`config.mk`:
```
export PLATFORM = ihp-sg13g2
export DESIGN_NAME = nec_ir_receiver
export DESIGN_NICKNAME = d
export VERILOG_FILES = /design/src/rtl/nec_ir_pkg.sv /design/src/rtl/nec_ir_sync.sv /design/src/rtl/nec_ir_receiver.sv
export SDC_FILE = /design/constraint.sdc
export NUM_CORES = 1
export LEC_CHECK = 0
export ABC_AREA = 1
export BUFFER_PORTS_ARGS = -buffer_cell sg13g2_buf_1
export CAP_MARGIN = 10
export CORE_ASPECT_RATIO = 0.6
export CORE_MARGIN = 20
export CORE_UTILIZATION = 55
export CTS_CLUSTER_DIAMETER = 100
export DETAILED_ROUTE_END_ITERATION = 8
export PLACE_DENSITY = 0.75
export SETUP_SLACK_MARGIN = 0.02
export SKIP_LAST_GASP = 1
export SLEW_MARGIN = 20
export SYNTH_ARGS = -nofsm -noshare
export SYNTH_HDL_FRONTEND = slang
export SYNTH_HIERARCHICAL = 1
export SYNTH_SLANG_ARGS = --single-unit
export TNS_END_PERCENT = 50
```
`constraint.sdc`:
```
create_clock -name clk -period 2.15 [get_ports clk]
set_input_delay 0.215 -clock clk [delete_from_list [all_inputs] [get_ports clk]]
set_output_delay 0.215 -clock clk [all_outputs]
set_load 0.005 [all_outputs]
```
`src/rtl/nec_ir_pkg.sv`:
```
// nec_ir_pkg: FSM state encoding and NEC timing windows, in eighth-tick units (E).
package nec_ir_pkg;
  typedef enum logic [2:0] {
    S_IDLE, S_LEAD_MARK, S_LEAD_SPACE, S_BIT_MARK, S_BIT_SPACE, S_STOP, S_REPEAT
  } state_e;
  localparam logic [7:0] E_SAT          = 8'd255;
  localparam logic [7:0] LEAD_MARK_MIN  = 8'd112;
  localparam logic [7:0] LEAD_MARK_MAX  = 8'd144;
  localparam logic [7:0] LEAD_SPACE_MIN = 8'd56;
  localparam logic [7:0] LEAD_SPACE_MAX = 8'd72;
  localparam logic [7:0] REP_SPACE_MIN  = 8'd28;
  localparam logic [7:0] REP_SPACE_MAX  = 8'd36;
  localparam logic [7:0] BIT_MARK_MIN   = 8'd4;
  localparam logic [7:0] BIT_MARK_MAX   = 8'd12;
  localparam logic [7:0] BIT0_MIN       = 8'd4;
  localparam logic [7:0] BIT0_MAX       = 8'd12;
  localparam logic [7:0] BIT1_MIN       = 8'd18;
  localparam logic [7:0] BIT1_MAX       = 8'd30;
  function automatic logic in_win(input logic [7:0] d, input logic [7:0] lo, input logic [7:0] hi);
    return (d >= lo) && (d <= hi);
  endfunction
endpackage

```
`src/rtl/nec_ir_sync.sv`:
```
// nec_ir_sync: 2-flop synchronizer for the IR pin, polarity normalised so 1 = burst,
// with single-cycle burst start (rise_o) and burst end (fall_o) pulses.
module nec_ir_sync #(
  parameter logic IR_ACTIVE_LOW = 1'b1
) (
  input  logic clk,
  input  logic rst_n,
  input  logic ir_i,
  output logic rise_o,
  output logic fall_o
);
  localparam logic IDLE_LVL = IR_ACTIVE_LOW;
  logic s1_q, s2_q, prev_q, burst;
  assign burst  = s2_q ^ IR_ACTIVE_LOW;
  assign rise_o = burst & ~prev_q;
  assign fall_o = ~burst & prev_q;
  // Synchronizer chain plus previous-burst flop for edge detection; resets to the idle line level.
  always_ff @(posedge clk) begin
    if (!rst_n) begin
      s1_q   <= IDLE_LVL;
      s2_q   <= IDLE_LVL;
      prev_q <= 1'b0;
    end else begin
      s1_q   <= ir_i;
      s2_q   <= s1_q;
      prev_q <= burst;
    end
  end
endmodule

```
`src/rtl/nec_ir_receiver.sv`:
```
// nec_ir_receiver: NEC IR frame decoder (leader, 32 bits LSB first, stop burst) with checksum.
// Optional NEC_REPEAT_EN: decode NEC repeat frames into a repeat_code pulse.
module nec_ir_receiver
  import nec_ir_pkg::*;
#(
  parameter int unsigned TICK_CLKS     = 22500,
  parameter logic        IR_ACTIVE_LOW = 1'b1
) (
  input  logic       clk,
  input  logic       rst_n,
  input  logic       enable,
  input  logic       ir_in,
  output logic       frame_valid,
  output logic       frame_error,
  output logic       repeat_code,
  output logic [7:0] addr,
  output logic [7:0] cmd
);
`ifdef NEC_REPEAT_EN
  localparam logic REPEAT_EN = 1'b1;
`else
  localparam logic REPEAT_EN = 1'b0;
`endif
  localparam int unsigned PRE = TICK_CLKS / 8;
  localparam int          PW  = (PRE > 1) ? $clog2(PRE) : 1;

  logic          rise, fall, any_edge, tick, sat, sum_ok;
  logic [PW-1:0] pre_q, pre_d;
  logic [7:0]    dur_q, dur_d;
  state_e        state_q;
  logic [31:0]   sr_q;
  logic [4:0]    cnt_q;
  logic          pend_q, valid_q, err_q, rep_q;
  logic [7:0]    addr_q, cmd_q;

  nec_ir_sync #(.IR_ACTIVE_LOW(IR_ACTIVE_LOW)) u_sync (
    .clk   (clk),
    .rst_n (rst_n),
    .ir_i  (ir_in),
    .rise_o(rise),
    .fall_o(fall)
  );

  assign any_edge = rise | fall;
  assign tick     = pre_q == PW'(PRE - 1);
  assign sat      = dur_q == E_SAT;
  assign sum_ok   = (sr_q[15:8] == ~sr_q[7:0]) && (sr_q[31:24] == ~sr_q[23:16]);

  // Next prescaler/duration: the edge cycle is the first clk of the new interval, so dur = clks / PRE.
  always_comb begin
    pre_d = any_edge ? PW'(1) : tick ? '0 : pre_q + 1'b1;
    dur_d = any_edge ? '0 : (tick && !sat) ? dur_q + 8'd1 : dur_q;
  end

  // Prescaler and saturating duration counter registers.
  always_ff @(posedge clk) begin
    if (!rst_n) begin
      pre_q <= '0;
      dur_q <= '0;
    end else begin
      pre_q <= pre_d;
      dur_q <= dur_d;
    end
  end

  // Frame FSM: each interval is judged on the edge that ends it; any bad interval aborts to IDLE.
  always_ff @(posedge clk) begin
    if (!rst_n) begin
      state_q <= S_IDLE;
      sr_q    <= '0;
      cnt_q   <= '0;
      pend_q  <= 1'b0;
      valid_q <= 1'b0;
      err_q   <= 1'b0;
      rep_q   <= 1'b0;
      addr_q  <= '0;
      cmd_q   <= '0;
    end else begin
      valid_q <= 1'b0;
      err_q   <= 1'b0;
      rep_q   <= 1'b0;
      if (!enable) begin
        state_q <= S_IDLE;
        pend_q  <= 1'b0;
      end else begin
        case (state_q)
          S_IDLE: if (rise) state_q <= S_LEAD_MARK;
          S_LEAD_MARK:
            if (fall && in_win(dur_q, LEAD_MARK_MIN, LEAD_MARK_MAX)) state_q <= S_LEAD_SPACE;
            else if (fall || sat) begin
              err_q   <= 1'b1;
              state_q <= S_IDLE;
            end
          S_LEAD_SPACE:
            if (rise && in_win(dur_q, LEAD_SPACE_MIN, LEAD_SPACE_MAX)) begin
              state_q <= S_BIT_MARK;
              cnt_q   <= '0;
            end else if (REPEAT_EN && rise && in_win(dur_q, REP_SPACE_MIN, REP_SPACE_MAX)) state_q <= S_REPEAT;
            else if (rise || sat) begin
              err_q   <= 1'b1;
              state_q <= S_IDLE;
            end
          S_BIT_MARK:
            if (fall && in_win(dur_q, BIT_MARK_MIN, BIT_MARK_MAX)) state_q <= S_BIT_SPACE;
            else if (fall || sat) begin
              err_q   <= 1'b1;
              state_q <= S_IDLE;
            end
          S_BIT_SPACE:
            if (rise && (in_win(dur_q, BIT0_MIN, BIT0_MAX) || in_win(dur_q, BIT1_MIN, BIT1_MAX))) begin
              sr_q    <= {in_win(dur_q, BIT1_MIN, BIT1_MAX), sr_q[31:1]};
              cnt_q   <= cnt_q + 5'd1;
              pend_q  <= cnt_q == 5'd31;
              state_q <= (cnt_q == 5'd31) ? S_STOP : S_BIT_MARK;
            end else if (rise || sat) begin
              err_q   <= 1'b1;
              state_q <= S_IDLE;
            end
          S_STOP:
            if (pend_q) begin
              pend_q  <= 1'b0;
              valid_q <= sum_ok;
              err_q   <= ~sum_ok;
              addr_q  <= sum_ok ? sr_q[7:0] : addr_q;
              cmd_q   <= sum_ok ? sr_q[23:16] : cmd_q;
            end else if (fall) state_q <= S_IDLE;
            else if (sat) begin
              err_q   <= 1'b1;
              state_q <= S_IDLE;
            end
          S_REPEAT:
            if (fall && in_win(dur_q, BIT_MARK_MIN, BIT_MARK_MAX)) begin
              rep_q   <= 1'b1;
              state_q <= S_IDLE;
            end else if (fall || sat) begin
              err_q   <= 1'b1;
              state_q <= S_IDLE;
            end
          default: state_q <= S_IDLE;
        endcase
      end
    end
  end

  assign frame_valid = valid_q;
  assign frame_error = err_q;
  assign repeat_code = rep_q & REPEAT_EN;
  assign addr        = addr_q;
  assign cmd         = cmd_q;
endmodule

```
; Yosys cells after proc, flatten, opt, wreduce, memory -nomap -nowiden
; Cells that the tools add are included.
[totals]
romBits = 0
latchBits = 0
ramBits = 0
reg_bits = 82
output_inout_bits = 19
n_memories = 0
in_bits = 4
[classes]
mul = 0
n_addsub = 3
muxes = 30
shifts = 0
magnitude_cmp = 8
bitwise = 9
n_eq_ne = 16
n_reduce_logical = 27
div_mod_pow = 0
[ops]
columns = op, count
row1 = $mux 3, 12
row2 = $pmux 3 s7, 1
row3 = $eq 8x8->1, 2
row4 = $not 8->8, 2
row5 = $add 12x1->12 const B, 1
row6 = $eq 12x12->1 const B, 1
row7 = $mux 1, 12
row8 = $reduce_and 4->1, 3
row9 = $logic_and 1x1->1, 10
row10 = $mux 5, 2
row11 = $pmux 5 s2, 1
row12 = $eq 3x3->1 const B, 3
row13 = $add 8x1->8 const B, 1
row14 = $eq 8x8->1 const B, 1
row15 = $ge 8x3->1 const B, 1
row16 = $ge 8x5->1 const B, 1
row17 = $ge 8x6->1 const B, 1
row18 = $ge 8x7->1 const B, 1
row19 = $le 8x4->1 const B, 1
row20 = $le 8x5->1 const B, 1
row21 = $le 8x7->1 const B, 1
row22 = $le 8x8->1 const B, 1
row23 = $ne 2x2->1 const B, 4
row24 = $eq 3x2->1 const B, 2
row25 = 17 further kinds, 27

; Longest topological paths before layout
; Gate-level depths: netlist (run 1).
[depth]
word_depth = 6
ltp_mapped = 15
mapped_depth_nobuf = 13

; Modules after synthesis
; The synthesis (run 1) kept the hierarchy.
[modules_own_cells]
columns = mod, instances, area_each_um2, cells_per_inst
row1 = nec_ir_receiver, 1, 8329.9, 539
row2 = nec_ir_sync, 1, 223.2, 13

; Worst setup path after synthesis (run 1)
; Ideal clock, no wire load.
[synth_timing]
kind = register to register
start = register dur_q[7]
end = register sr_q[17]
path_buffers = 3
t_required_ns = 2.020
period_less_slack_ns = 1.188
arrival_ns = 1.057
stages_incl_launch_ff = 16
setup_slack_ns = 0.962
path_cell_list = dfrbpq_1 > buf_8 > nor2_2 > nand2_1 > nor2_2 > nand2_2 > nand2_2 > nand2_2 > inv_4 > nand2_2 > nor2_2 > buf_8 > inv_8 > buf_16 > nor2_2 > nor3_2
[synth_via]
elab_chain_len = 5
elab_cells_between_ends = 9
cone_classes = order compare: 4 / reduce/logical: 5
[synth_rtl]
columns = element, line_no
row1 = "start, declared", nec_ir_receiver.sv:29  ; logic [7:0] dur_q, dur_d;
row2 = "start signal, assigned", nec_ir_receiver.sv:62  ; dur_q <= dur_d;
row3 = "$ge 8x3->1, or another cell as far along", nec_ir_pkg.sv:20  ; return (d >= lo) && (d <= hi);
row4 = $logic_and 1x1->1, nec_ir_pkg.sv:20
row5 = $logic_or 1x1->1 *, nec_ir_receiver.sv:110  ; if (rise && (in_win(dur_q, BIT0_MIN, BIT0_MAX) || in_win(dur_q, BIT1_MIN, BIT1_MAX))) begin
row6 = $logic_and 1x1->1 *, nec_ir_receiver.sv:110
row7 = $reduce_and 3->1 (no line) *, n/a
row8 = "end signal, assigned", nec_ir_receiver.sv:111  ; sr_q <= {in_win(dur_q, BIT1_MIN, BIT1_MAX), sr_q[31:1]};
row9 = "end, declared", nec_ir_receiver.sv:31  ; logic [31:0] sr_q;
; Every way passes the cells marked *; elsewhere a longest branch is shown, timed or not.
; A chain may end at the register's enable or synchronous reset.

; Worst setup path in the final report (run 1)
[layout_timing]
start = register dur_q[4]
end = register sr_q[23]
; The elaborated chain is that of the path after synthesis.

==> metrics.md, run 1 <==
| Metric | Value |
|---|---|
| Finished Cell Area | between 0.009 and 0.01 mm^2 |
| CTS Buf Count | 17 |
| Synth Instances | ~550 |
| Via count of the first global-routing pass | 3946 |
| Count of filler cells inserted in the layout | between 700 and 800 |
| Max VDD drop | approximately 10 mV |
| DRC errors left | 0 |
| Unrepaired setup endpoints after global routing | no |
| Drt wl/cell | 20.5 um |
| Maximum level of the CTS H-tree | 4 |
| Most common cell type on the critical path | sg13g2_nand2_2 |
| Cell depth of the worst min-delay path | 3 |
| Largest fanout on the critical path | 8 |
| Worst path buffer plus inverter count | 4 |
| Ratio of total power to cell area | between 300 and 400 mW/mm^2 |
| Maximum root-to-sink buffer count | 2 |
| Family of cells with the greatest summed delay on the critical path | simple AND/OR/NAND/NOR gates |
| Chip height | 137 um |
| Slowest stage delay, CP | ~0.22 ns |
| TAP cells | 0 |
| Failing checks | max-fanout violations |
| Cell count after placement | roughly 650 |
| Clock-pin slew on the worst setup and hold paths | 0.03 ns |
| Library cell contributing the largest single delay on the critical path | sg13g2_dfrbpq_1 |
| Cells taking the most area after synthesis | sg13g2_dfrbpq_1, sg13g2_nor2_1, sg13g2_nor3_2 |
| Max-slew violation count | 0 |
| Run status | finished with violations |
| Die boundary width | approximately 200 um |
| Root Driver | sg13g2_buf_8 |
| Number of nets with antenna violations after routing | 0 |
| Source of the worst hold timing path | ir_in |
| Placement-stage cell area | roughly 0.0089 mm^2 |
| RePlAce Congestion | 0.460 |
| Post-Route Skew | roughly 0.011 ns |
| Final hold violation count | 0 |
| Data arrival time of the critical path | approximately 1.9 ns |
| Pleak | between 300 and 400 nW |
| Cell taking the most area after synthesis | sg13g2_dfrbpq_1 |
| Half-perimeter wire length after detailed placement | roughly 11 mm |
| Via count | 3625 |
| Number of maximum-capacitance violations | 0 |
| Setup Viol. Count Final | 0 |
| Hold_ws | roughly 0.083 ns |
| Relative slew slack | ~88% |
| FF-to-FF path depth | 14 |
| Share of the synthesized area in the top cell type | a little under half |
| Synthesis-to-layout area growth | 13.8% |
| Slew @ Worst Pin | 0.311 ns |
| Total grt overflow | 0 |
| Overall die area | ~0.027 mm^2 |
| Antenna violations before repair | 0 |
| Worst flop-to-flop path endpoint | sr_q[23] |
| I/O Buffers | 21 |
| Synthesis warning total | 4 |
| Post-placement setup slack | roughly 0.47 ns |
| Netlist area before placement | approximately 0.0086 mm^2 |
| Summed negative setup slack over all endpoints | 0 ns |
| Setup crit start kind | flop |
| Wire length of the first global-routing pass | between 20 and 25 mm |
| Drt initial violations | 246 |
| Critical Setup Path Class | flop to flop |
| Synth cell types | 33 |
| Critical Path Sink Type | flop |
| Core area | 0.0146 mm^2 |
| Number of clock sinks | 82 |
| Starting density of the core | 58.6% |
| Core utilization of the finished layout | 66.7% |
| Worst EP required | between 2 and 2.5 ns |
| Cell-by-cell listing of the critical path | inv_1 > nor2_1 > nand2_1 > nor2_2 > nand2_2 > nand2_2 > nand2_2 > inv_4 > nand2_2 > nor2_2 > buf_1 > buf_1 > nor2_1 > nor3_2 |
| Number of post-CTS setup repair buffers | 0 |
| Pin count of the biggest net entering global routing | 17 |
| Register bit total from synthesis | 82 |
| Minimum setup slack among reg-to-reg paths | 0.44 ns |
| Sequential-to-total area share from yosys stat | ~47% |
| Period utilisation layout | between 70% and 80% |
| Hold buffer count at CTS | 0 |
| First-pass iteration count of the detailed router | 4 |
| Std-Cell Rows | 24 |
| Synthesized area per cell | about 15 um^2 |
| TritonCTS clock tree | done |
| Vias per std cell | 5.30 |
| Final net count | approximately 680 |
| Number of instances resized during post-cts repair | 0 |
| Fmax | ~600 MHz |
| I/O pins | 23 |
| Proportion of layout cells with a drive suffix above 1 | between 10% and 20% |
| Combined global-route utilization of all metal layers | 7.32% |
| Worst path setup slack after routing | around 0.44 ns |
| Total wire length after detailed routing | 14.0 mm |
| Worst hold path type | input port to flop |
| Antenna fix cells | 0 |
| Source-to-sink clock delay at the later pin of the worst-skew pair | about 0.30 ns |
| Terminating pin of the worst hold path | u_sync/s1_q |
| Number of max-fanout violations in the final report | 1 |
| Reg-to-reg startpoint | dur_q[4] |
| Tot Pwr | about 3.8 mW |
| Cell Count, Final, Fillers Out | 684 |
| Clock period minus final worst setup slack | 1.71 ns |
-- cell families after synthesis --
kind of cell	count (synthesis)	synth area share [%]
compound gates	31	3.33
xor+xnor	12	2.04
buf+inv	67	9.69
flops	82	47.0
other cells	3	0.255
simple gates	357	37.7
-- layout by cell type (no fill, tap or decap) --
cell / instances
sg13g2_dfrbpq_1: 82
sg13g2_o21ai_1: 10
sg13g2_and2_1: 1
sg13g2_nor2b_2: 1
sg13g2_nor3_1: 38
sg13g2_nand2_2: 8
sg13g2_and3_1: 1
sg13g2_nand2_1: 71
sg13g2_inv_4: 2
sg13g2_nand3_1: 19
sg13g2_nor2_2: 38
sg13g2_buf_1: 44
sg13g2_inv_1: 51
sg13g2_xnor2_1: 12
sg13g2_tielo: 1
sg13g2_nor2_1: 127
sg13g2_nor4_1: 1
sg13g2_nor2b_1: 6
sg13g2_buf_8: 1
sg13g2_nor3_2: 33
sg13g2_inv_2: 3
sg13g2_inv_8: 2
sg13g2_a21o_1: 1
sg13g2_a21oi_1: 20
sg13g2_nand2b_1: 5
sg13g2_or2_1: 1
sg13g2_tiehi: 82
sg13g2_buf_16: 16
sg13g2_nand3b_1: 1
sg13g2_nand4_1: 6
-- area by class of cell --
type | count | area, um^2 | share of cell area, %
multi-input cells | 400 | 3690 | 37.9
clock inverters | 14 | 76.2 | 0.783
repair buffers | 44 | 319 | 3.28
inverters | 44 | 281 | 2.89
tie cells | 83 | 602 | 6.19
clock buffers | 17 | 749 | 7.70
flip-flops and latches | 82 | 4020 | 41.3
-- sequential cells by signal, summed over array words and instances (netlist names) --
signal,count
frame_error,1
pend_q,1
u_sync/prev_q,1
pre_q,12
frame_valid,1
state_q,3
sr_q,32
u_sync/s2_q,1
u_sync/s1_q,1
addr,8
dur_q,8
cnt_q,5
cmd,8
-- report_power, final --
part	internal, mW	switching, mW
clock	1.13	0.513
combinational	0.0130	0.0539
sequential	2.07	0.00476
total	3.22	0.572
-- how the worst max path moves through the flow --
stage / start / end / slack (ns) / depth (start not counted)
finish: dur_q[4] / sr_q[23] / 0.44 / 14
global route: dur_q[5] / sr_q[23] / 0.23 / 13
CTS: dur_q[7] / sr_q[23] / 0.45 / 13
detailed placement: dur_q[7] / sr_q[16] / 0.47 / 13
global placement: dur_q[7] / sr_q[17] / 0.57 / 13
floorplan: dur_q[7] / sr_q[17] / 0.96 / 15
-- worst min-delay path, cell delays in order --
cell and delay (ns):
sg13g2_buf_1 0.05, sg13g2_inv_1 0.04, sg13g2_nand2_1 0.04
-- per-layer routing --
| layer | GRT usage [%] | wire (um) | up-vias |
|---|---|---|---|
| Metal2 | 17.2 | 7350 | 1606 |
| Metal5 | 0 | 0 | - |
| Metal3 | 12.6 | 6570 | 29 |
| Metal4 | 0 | 88 | 0 |
| Metal1 | - | - | 1990 |
-- cell usage after synthesis --
library cell	count
sg13g2_nand4_1	6
sg13g2_and2_1	1
sg13g2_a21oi_1	20
sg13g2_nor3_1	38
sg13g2_or2_1	1
sg13g2_nor2_2	38
sg13g2_inv_2	3
sg13g2_xnor2_1	12
sg13g2_buf_2	2
sg13g2_dfrbpq_1	82
sg13g2_nor2b_2	1
sg13g2_dlygate4sd2_1	3
sg13g2_nor4_1	1
sg13g2_o21ai_1	10
sg13g2_nand2_1	71
sg13g2_nor2_1	127
sg13g2_nor3_2	33
sg13g2_buf_8	6
sg13g2_nor2b_1	6
sg13g2_nand3b_1	1
sg13g2_buf_4	4
sg13g2_buf_1	2
sg13g2_inv_1	37
sg13g2_nand2b_1	5
sg13g2_nand2_2	8
sg13g2_buf_16	6
sg13g2_inv_8	2
sg13g2_a21o_1	1
sg13g2_nand3_1	19
sg13g2_tielo	1
sg13g2_inv_4	2
sg13g2_and3_1	1
sg13g2_tiehi	2
Power figures use the tool's default switching activity.
==> run 2, diff against run 1 <==
Clock period 2.15 ns to 1.6 ns, I/O delays scaled along.
==> run 2 against run 1 <==
  * The flow still finishes with violations (max-fanout violations)
  * Clock-buffer cell count unchanged
  * Final area increased by 1.3%
  * Highest routed layer is now Metal5
  * Critical path depth decreased by 5
  * Worst setup slack got worse by 0.30 ns
  * Largest power group unchanged
  * Sequential share of layout area decreased by 0.52 points
  * First-iteration DRC count decreased by 4.5%
  * Clock skew decreased by 0.0065 ns
  * Power increased by 34%
==> metrics.md, run 2 (same netlist as run 1, synthesis figures left out) <==
| Metric | Value |
|---|---|
| Run status | finished with violations (unchanged) |
| Failing checks | max-fanout violations (unchanged) |
| Relative slew slack | 88.0% (was 87.6%) |
| Slowest stage delay, CP | 0.21 ns (was 0.22 ns) |
| Net switching power of the design | 0.756 mW (was 0.572 mW) |
| I/O pins | 23 (unchanged) |
| Max VDD drop | 13.5 mV (was 9.99 mV) |
| Number of max-fanout violations in the final report | 1 (unchanged) |
| Combined global-route utilization of all metal layers | 7.27% (was 7.32%) |
| DRC errors left | 0 (unchanged) |
| RePlAce Congestion | 0.457 (was 0.460) |
| Highest metal layer used by the detailed router | Metal5 (was Metal4) |
| Post-Route Skew | 0.00423 ns (was 0.0107 ns) |
| Fmax | 684 MHz (was 585 MHz) |
| Comb pwr share | 1.8% (about the same) |
| Number of instances resized during post-cts repair | 0 (unchanged) |
| Metal3 Wirelength | 6.61 mm (was 6.57 mm) |
| Drt initial violations | 235 (was 246) |
| Critical Path Sink Type | flop (unchanged) |
| Switching Share | 14.9% (was 15.1%) |
| Antenna fix cells | 0 (unchanged) |
| Largest fanout on the critical path | 8 (unchanged) |
| Worst hold path type | input port to flop (unchanged) |
| Clock-pin slew on the worst setup and hold paths | 0.03 ns (about the same) |
| Final hold violation count | 0 (unchanged) |
| Number of post-CTS setup repair buffers | 0 (unchanged) |
| First-pass iteration count of the detailed router | 4 (unchanged) |
| Antenna violations before repair | 0 (unchanged) |
| Ratio of total power to cell area | 515 mW/mm^2 (was 389 mW/mm^2) |
| TritonCTS clock tree | done (unchanged) |
| Hold buffer count at CTS | 0 (unchanged) |
| Library cell contributing the largest single delay on the critical path | sg13g2_dfrbpq_1 (unchanged) |
| Wire length of the first global-routing pass | 23.0 mm (was 23.3 mm) |
| Total wire length after detailed routing | 13.8 mm (was 14.0 mm) |
| Top register by number of flip-flops | sr_q (unchanged) |
| I/O Buffers | 21 (unchanged) |
| Std-Cell Rows | 24 (unchanged) |
| Unrepaired setup endpoints after global routing | yes (was no) |
| Final net count | 684 (was 676) |
| Starting density of the core | 58.6% (unchanged) |
| Data arrival time of the critical path | 1.63 ns (was 1.87 ns) |
| Relative contribution of sequential cells to total power | 54.9% (was 54.8%) |
| Proportion of layout cells with a drive suffix above 1 | 15.8% (was 15.2%) |
| TAP cells | 0 (unchanged) |
| CTS Buf Count | 17 (unchanged) |
| Slew @ Worst Pin | 0.300 ns (was 0.311 ns) |
| Via count | 3696 (was 3625) |
| Setup crit start kind | flop (unchanged) |
| Total grt overflow | 0 (unchanged) |
| Number of maximum-capacitance violations | 0 (unchanged) |
| Drt wl/cell | 19.9 um (was 20.5 um) |
| Overall die area | 0.0275 mm^2 (unchanged) |
| Via count of the first global-routing pass | 3873 (was 3946) |
| Worst EP required | 1.77 ns (was 2.31 ns) |
| Largest regs | sr_q (32), pre_q (12) (unchanged) |
| Fraction of power consumed by the clock network | 43.3% (was 43.4%) |
| Core area | 0.0146 mm^2 (unchanged) |
| Die boundary width | 201 um (unchanged) |
| Clock period minus final worst setup slack | 1.46 ns (was 1.71 ns) |
| Vias per std cell | 5.34 (was 5.30) |
| Max-slew violation count | 0 (unchanged) |
| Number of nets with antenna violations after routing | 0 (unchanged) |
| Pleak | 353 nW (was 354 nW) |
| Cell count after placement | 659 (was 653) |
| Setup Viol. Count Final | 0 (unchanged) |
| Synthesis-to-layout area growth | 15.2% (was 13.8%) |
| Pin count of the biggest net entering global routing | 17 (unchanged) |
| Routed Metal2 length | 6.72 mm (was 7.35 mm) |
| Period utilisation layout | 91.4% (was 79.4%) |
| Core utilization of the finished layout | 67.6% (was 66.7%) |
| Root Driver | sg13g2_buf_8 (unchanged) |
| Internal power summed over all cells | 4.32 mW (was 3.22 mW) |
| Cell Count, Final, Fillers Out | 692 (was 684) |
| Number of flip-flops under the largest register name | 32 (unchanged) |
| Chip height | 137 um (unchanged) |
| Critical Setup Path Class | flop to flop (unchanged) |
| Metal4 routed WL | 418 um (was 88 um) |
| Commonest non-fill, non-tap cell in the layout | sg13g2_nor2_1 (unchanged) |
| Number of clock sinks | 82 (unchanged) |
| Commonest cells after routing, fill and taps aside | sg13g2_nor2_1, sg13g2_dfrbpq_1, sg13g2_tiehi (unchanged) |
| Source-to-sink clock delay at the later pin of the worst-skew pair | 0.29 ns (was 0.30 ns) |
| Most common cell type on the critical path | sg13g2_nor2_1 (was sg13g2_nand2_2) |
| Half-perimeter wire length after detailed placement | 10.6 mm (was 10.7 mm) |
| Maximum root-to-sink buffer count | 2 (unchanged) |
| Hold_ws | 0.0298 ns (was 0.0833 ns) |
| Cell-by-cell listing of the critical path | xnor2_1 > nor2_1 > nand2_1 > nor2_1 > nand3_1 > buf_1 > buf_1 > nor2_1 > nor3_1 (was inv_1 > nor2_1 > nand2_1 > nor2_2 > nand2_2 > nand2_2 > nand2_2 > inv_4 > nand2_2 > nor2_2 > buf_1 > buf_1 > nor2_1 > nor3_2) |
| Maximum level of the CTS H-tree | 4 (unchanged) |
[run 2: cell types whose count changed in the layout (fill, tap and decap cells not counted)]
cell | previous run | this run
sg13g2_buf_1 | 44 | 47
sg13g2_buf_2 | 0 | 1
sg13g2_buf_8 | 1 | 5
[run 2: path summary, 6_finish.rpt]
path / cells past startpoint / slack (ns) / to / start
worst min register to register: 2 / 0.26 / u_sync/s2_q / u_sync/s1_q
worst max-delay path: 9 / 0.14 / addr[0] / sr_q[2]
worst max register to register: 9 / 0.14 / addr[0] / sr_q[2]
worst min-delay path: 3 / 0.03 / u_sync/s1_q / ir_in
[run 2: layer usage]
layer | track usage (%) | up-vias
Metal1 | - | 2009
Metal3 | 12.4 | 71
Metal5 | 0 | -
Metal2 | 17.2 | 1613
Metal4 | 0 | 3
[run 2: area by class of cell]
type	instances	area (um^2)
Timing Repair Buffer	52	445
Clock inverter	14	76.2
Inverter	44	281
Fill cell	708	4730
Clock buffer	17	749
Tie cell	83	602
Sequential cell	82	4020
Multi-Input combinational cell	400	3690
[run 2: worst max-delay path, delay by kind of cell, from the launching register on]
family,cells,cell delay (ns)
flops,1,0.21
buf+inv,2,0.30
xor+xnor,1,0.17
simple gates,6,0.66
[run 2: power by group through the flow]
stage | sequential [mW] | combinational (mW) | clock [mW]
6_report | 2.79 | 0.0902 | 2.20
4_1_cts | 2.79 | 0.0860 | 2.24
5_1_grt | 2.79 | 0.104 | 2.32
3_3_place_gp | 2.81 | 0.0843 | 0
2_1_floorplan | 2.81 | 0.0721 | 0
3_5_place_dp | 2.81 | 0.0849 | 0
[run 2: stage by stage]
step | cell area (um^2) | setup TNS [ns] | setup WS, ns | total power [mW]
global placement | 9000 | 0 | 0.168 | 2.90
global route | 9860 | -0.00231 | -0.00231 | 5.22
detailed placement | 9000 | 0 | 0.0904 | 2.90
CTS | 9820 | 0 | 0.0513 | 5.12
floorplan | 9130 | 0 | 0.412 | 2.88
finish | 9860 | 0 | 0.138 | 5.08
==> run 3, diff against run 2 <==
Settings changed: CTS_BUF_LIST set to sg13g2_buf_2, HOLD_SLACK_MARGIN set to 0.06.
==> run 3 against run 2 <==
  * The run still ends with max-fanout violations unresolved
  * Wire length shrank 1.3%
  * Global-route usage fell by 0.12 points
  * Final area shrank 5.4%
  * Critical path depth up 5
  * Worst setup slack got worse by 0.0071 ns
  * Non-clock buffer count is 4 higher
  * Cell count increased by 0.58%
  * Worst hold slack improved by 0.24 ns
  * Register-to-register slack hardly changed
  * Sequential cell count did not move
  * Via count is essentially flat
  * Power decreased by 30%
  * Largest cell class unchanged
==> metrics.md, run 3 (same netlist as run 1, synthesis figures left out) <==
| Metric | Value |
|---|---|
| Run status | finished with violations (unchanged) |
| Failing checks | max-fanout violations (unchanged) |
| CTS Buf Count | 17 (unchanged) |
| Starting density of the core | 58.6% (unchanged) |
| Unrepaired setup endpoints after global routing | yes (unchanged) |
| RePlAce Congestion | 0.457 (unchanged) |
| Ratio of total power to cell area | 381 mW/mm^2 (was 515 mW/mm^2) |
| DRC errors left | 0 (unchanged) |
| Post-placement setup slack | 0.0904 ns (unchanged) |
| Tot Pwr | 3.55 mW (was 5.08 mW) |
| Core area | 0.0146 mm^2 (unchanged) |
| Die boundary width | 201 um (unchanged) |
| Top register by number of flip-flops | sr_q (unchanged) |
| Commonest non-fill, non-tap cell in the layout | sg13g2_nor2_1 (unchanged) |
| Period utilisation layout | 91.8% (was 91.4%) |
| Antenna violations before repair | 0 (unchanged) |
| Std-Cell Rows | 24 (unchanged) |
| Number of nets with antenna violations after routing | 0 (unchanged) |
| Worst path setup slack after routing | 0.131 ns (was 0.138 ns) |
| Fmax | 681 MHz (was 684 MHz) |
| Terminating pin of the worst hold path | u_sync/s2_q (was u_sync/s1_q) |
| Pleak | 365 nW (was 353 nW) |
| Setup Viol. Count Final | 0 (unchanged) |
| Root Driver | sg13g2_buf_2 (was sg13g2_buf_8) |
| Critical Path Sink Type | flop (unchanged) |
| Reg-to-reg startpoint | dur_q[3] (was sr_q[2]) |
| Count of filler cells inserted in the layout | 764 (was 708) |
| Via count of the first global-routing pass | 3862 (was 3873) |
| Worst EP required | 1.81 ns (was 1.77 ns) |
| I/O pins | 23 (unchanged) |
| Clock-pin slew on the worst setup and hold paths | 0.07 ns (was 0.03 ns) |
| Clock period minus final worst setup slack | 1.47 ns (was 1.46 ns) |
| Number of instances resized during post-cts repair | 0 (unchanged) |
| Proportion of layout cells with a drive suffix above 1 | 15.8% (about the same) |
| Max-slew violation count | 0 (unchanged) |
| FF-to-FF path depth | 14 (was 9) |
| Number of clock sinks | 82 (unchanged) |
| Worst flop-to-flop path endpoint | sr_q[3] (was addr[0]) |
| Source of the worst hold timing path | u_sync/s1_q (was ir_in) |
| Drt initial violations | 235 (unchanged) |
| Antenna fix cells | 0 (unchanged) |
| Commonest cells after routing, fill and taps aside | sg13g2_nor2_1, sg13g2_dfrbpq_1, sg13g2_tiehi (unchanged) |
| Final net count | 688 (was 684) |
| Core utilization of the finished layout | 63.9% (was 67.6%) |
| Source-to-sink clock delay at the later pin of the worst-skew pair | 0.35 ns (was 0.29 ns) |
| I/O Buffers | 21 (unchanged) |
| TAP cells | 0 (unchanged) |
| Relative slew slack | 89.3% (was 88.0%) |
| Total grt overflow | 0 (unchanged) |
| Via count | 3694 (was 3696) |
| Maximum root-to-sink buffer count | 2 (unchanged) |
| Minimum setup slack among reg-to-reg paths | 0.13 ns (was 0.14 ns) |
| Critical Setup Path Class | flop to flop (unchanged) |
| Number of max-fanout violations in the final report | 1 (unchanged) |
| Synthesis-to-layout area growth | 9.02% (was 15.2%) |
| Final hold violation count | 0 (unchanged) |
| Worst hold path type | flop to flop (was input port to flop) |
| Half-perimeter wire length after detailed placement | 10.6 mm (unchanged) |
| Vias per std cell | 5.31 (was 5.34) |
| Max VDD drop | 4.42 mV (was 13.5 mV) |
| Hold_ws | 0.272 ns (was 0.0298 ns) |
| Total wire length after detailed routing | 13.6 mm (was 13.8 mm) |
| Setup crit start kind | flop (unchanged) |
| TritonCTS clock tree | done (unchanged) |
| Largest fanout on the critical path | 7 (was 8) |
| Number of flip-flops under the largest register name | 32 (unchanged) |
| Post-Route Skew | 0.0111 ns (was 0.00423 ns) |
| Pin count of the biggest net entering global routing | 17 (unchanged) |
| First-pass iteration count of the detailed router | 4 (unchanged) |
| Summed negative setup slack over all endpoints | 0 ns (unchanged) |
| Number of maximum-capacitance violations | 0 (unchanged) |
| Wire length of the first global-routing pass | 22.8 mm (was 23.0 mm) |
| Chip height | 137 um (unchanged) |
| Overall die area | 0.0275 mm^2 (unchanged) |
| Slew @ Worst Pin | 0.268 ns (was 0.300 ns) |
| Drt wl/cell | 19.5 um (was 19.9 um) |
| Cell depth of the worst min-delay path | 2 (was 3) |
| Maximum level of the CTS H-tree | 4 (unchanged) |
| Largest regs | sr_q (32), pre_q (12) (unchanged) |
| Data arrival time of the critical path | 1.68 ns (was 1.63 ns) |
| Combined global-route utilization of all metal layers | 7.15% (was 7.27%) |
## run 3: critical path, stage by stage (launching register included)
cell	delay, ns
sg13g2_dfrbpq_1	0.27
sg13g2_nand2_1	0.12
sg13g2_nor2_2	0.13
sg13g2_nor2_2	0.06
sg13g2_nand2_2	0.04
sg13g2_nand2_2	0.05
sg13g2_nand2_2	0.06
sg13g2_inv_4	0.04
sg13g2_nand2_2	0.04
sg13g2_nor2_2	0.04
sg13g2_buf_8	0.09
sg13g2_inv_8	0.03
sg13g2_buf_1	0.21
sg13g2_nor2_2	0.08
sg13g2_nor3_2	0.08
## run 3: worst max path at each step
| stage | startpoint | end | slack, ns | depth (start not counted) |
|---|---|---|---|---|
| detailed placement | dur_q[7] | sr_q[26] | 0.09 | 12 |
| finish | dur_q[3] | sr_q[3] | 0.13 | 14 |
| floorplan | dur_q[7] | sr_q[17] | 0.41 | 15 |
| global placement | dur_q[7] | sr_q[16] | 0.17 | 12 |
| CTS | dur_q[7] | sr_q[3] | 0.06 | 13 |
| global route | dur_q[3] | sr_q[3] | 0.02 | 14 |
## run 3: final cells by class
class | instances | area (um^2) | area share (%)
Clock inverter | 14 | 76.2 | 0.817
Sequential cell | 82 | 4020 | 43.1
Inverter | 44 | 281 | 3.02
Multi-Input combinational cell | 400 | 3690 | 39.5
Timing Repair Buffer | 56 | 508 | 5.45
Clock buffer | 17 | 154 | 1.65
Tie cell | 83 | 602 | 6.46
## run 3: timing repair
action	4_1_cts	5_1_grt
hold buffers	2	1
endpoints found under the hold margin	3	2
setup endpoints to repair	0	33
setup buffers	0	3
## run 3: metrics by stage
step,instance area (um^2),std cells
after floorplan,9130,632
after global placement,9000,659
after detailed placement,9000,659
after CTS,9260,692
after global routing,9320,696
final,9320,696
## run 3: layer usage
metal	share of wire, %	track usage, %	vias to the layer above	routed length, um
Metal3	49	12.7	62	6680
Metal1	-	-	2005	-
Metal5	0.051	0	-	7
Metal2	49	16.3	1625	6640
Metal4	2.0	0	2	276
## run 3: report_power, final
part	total (mW)	switching [mW]	internal, mW
sequential	2.76	0.00650	2.75
combinational	0.0948	0.0726	0.0221
clock	0.699	0.465	0.234
total	3.55	0.544	3.01
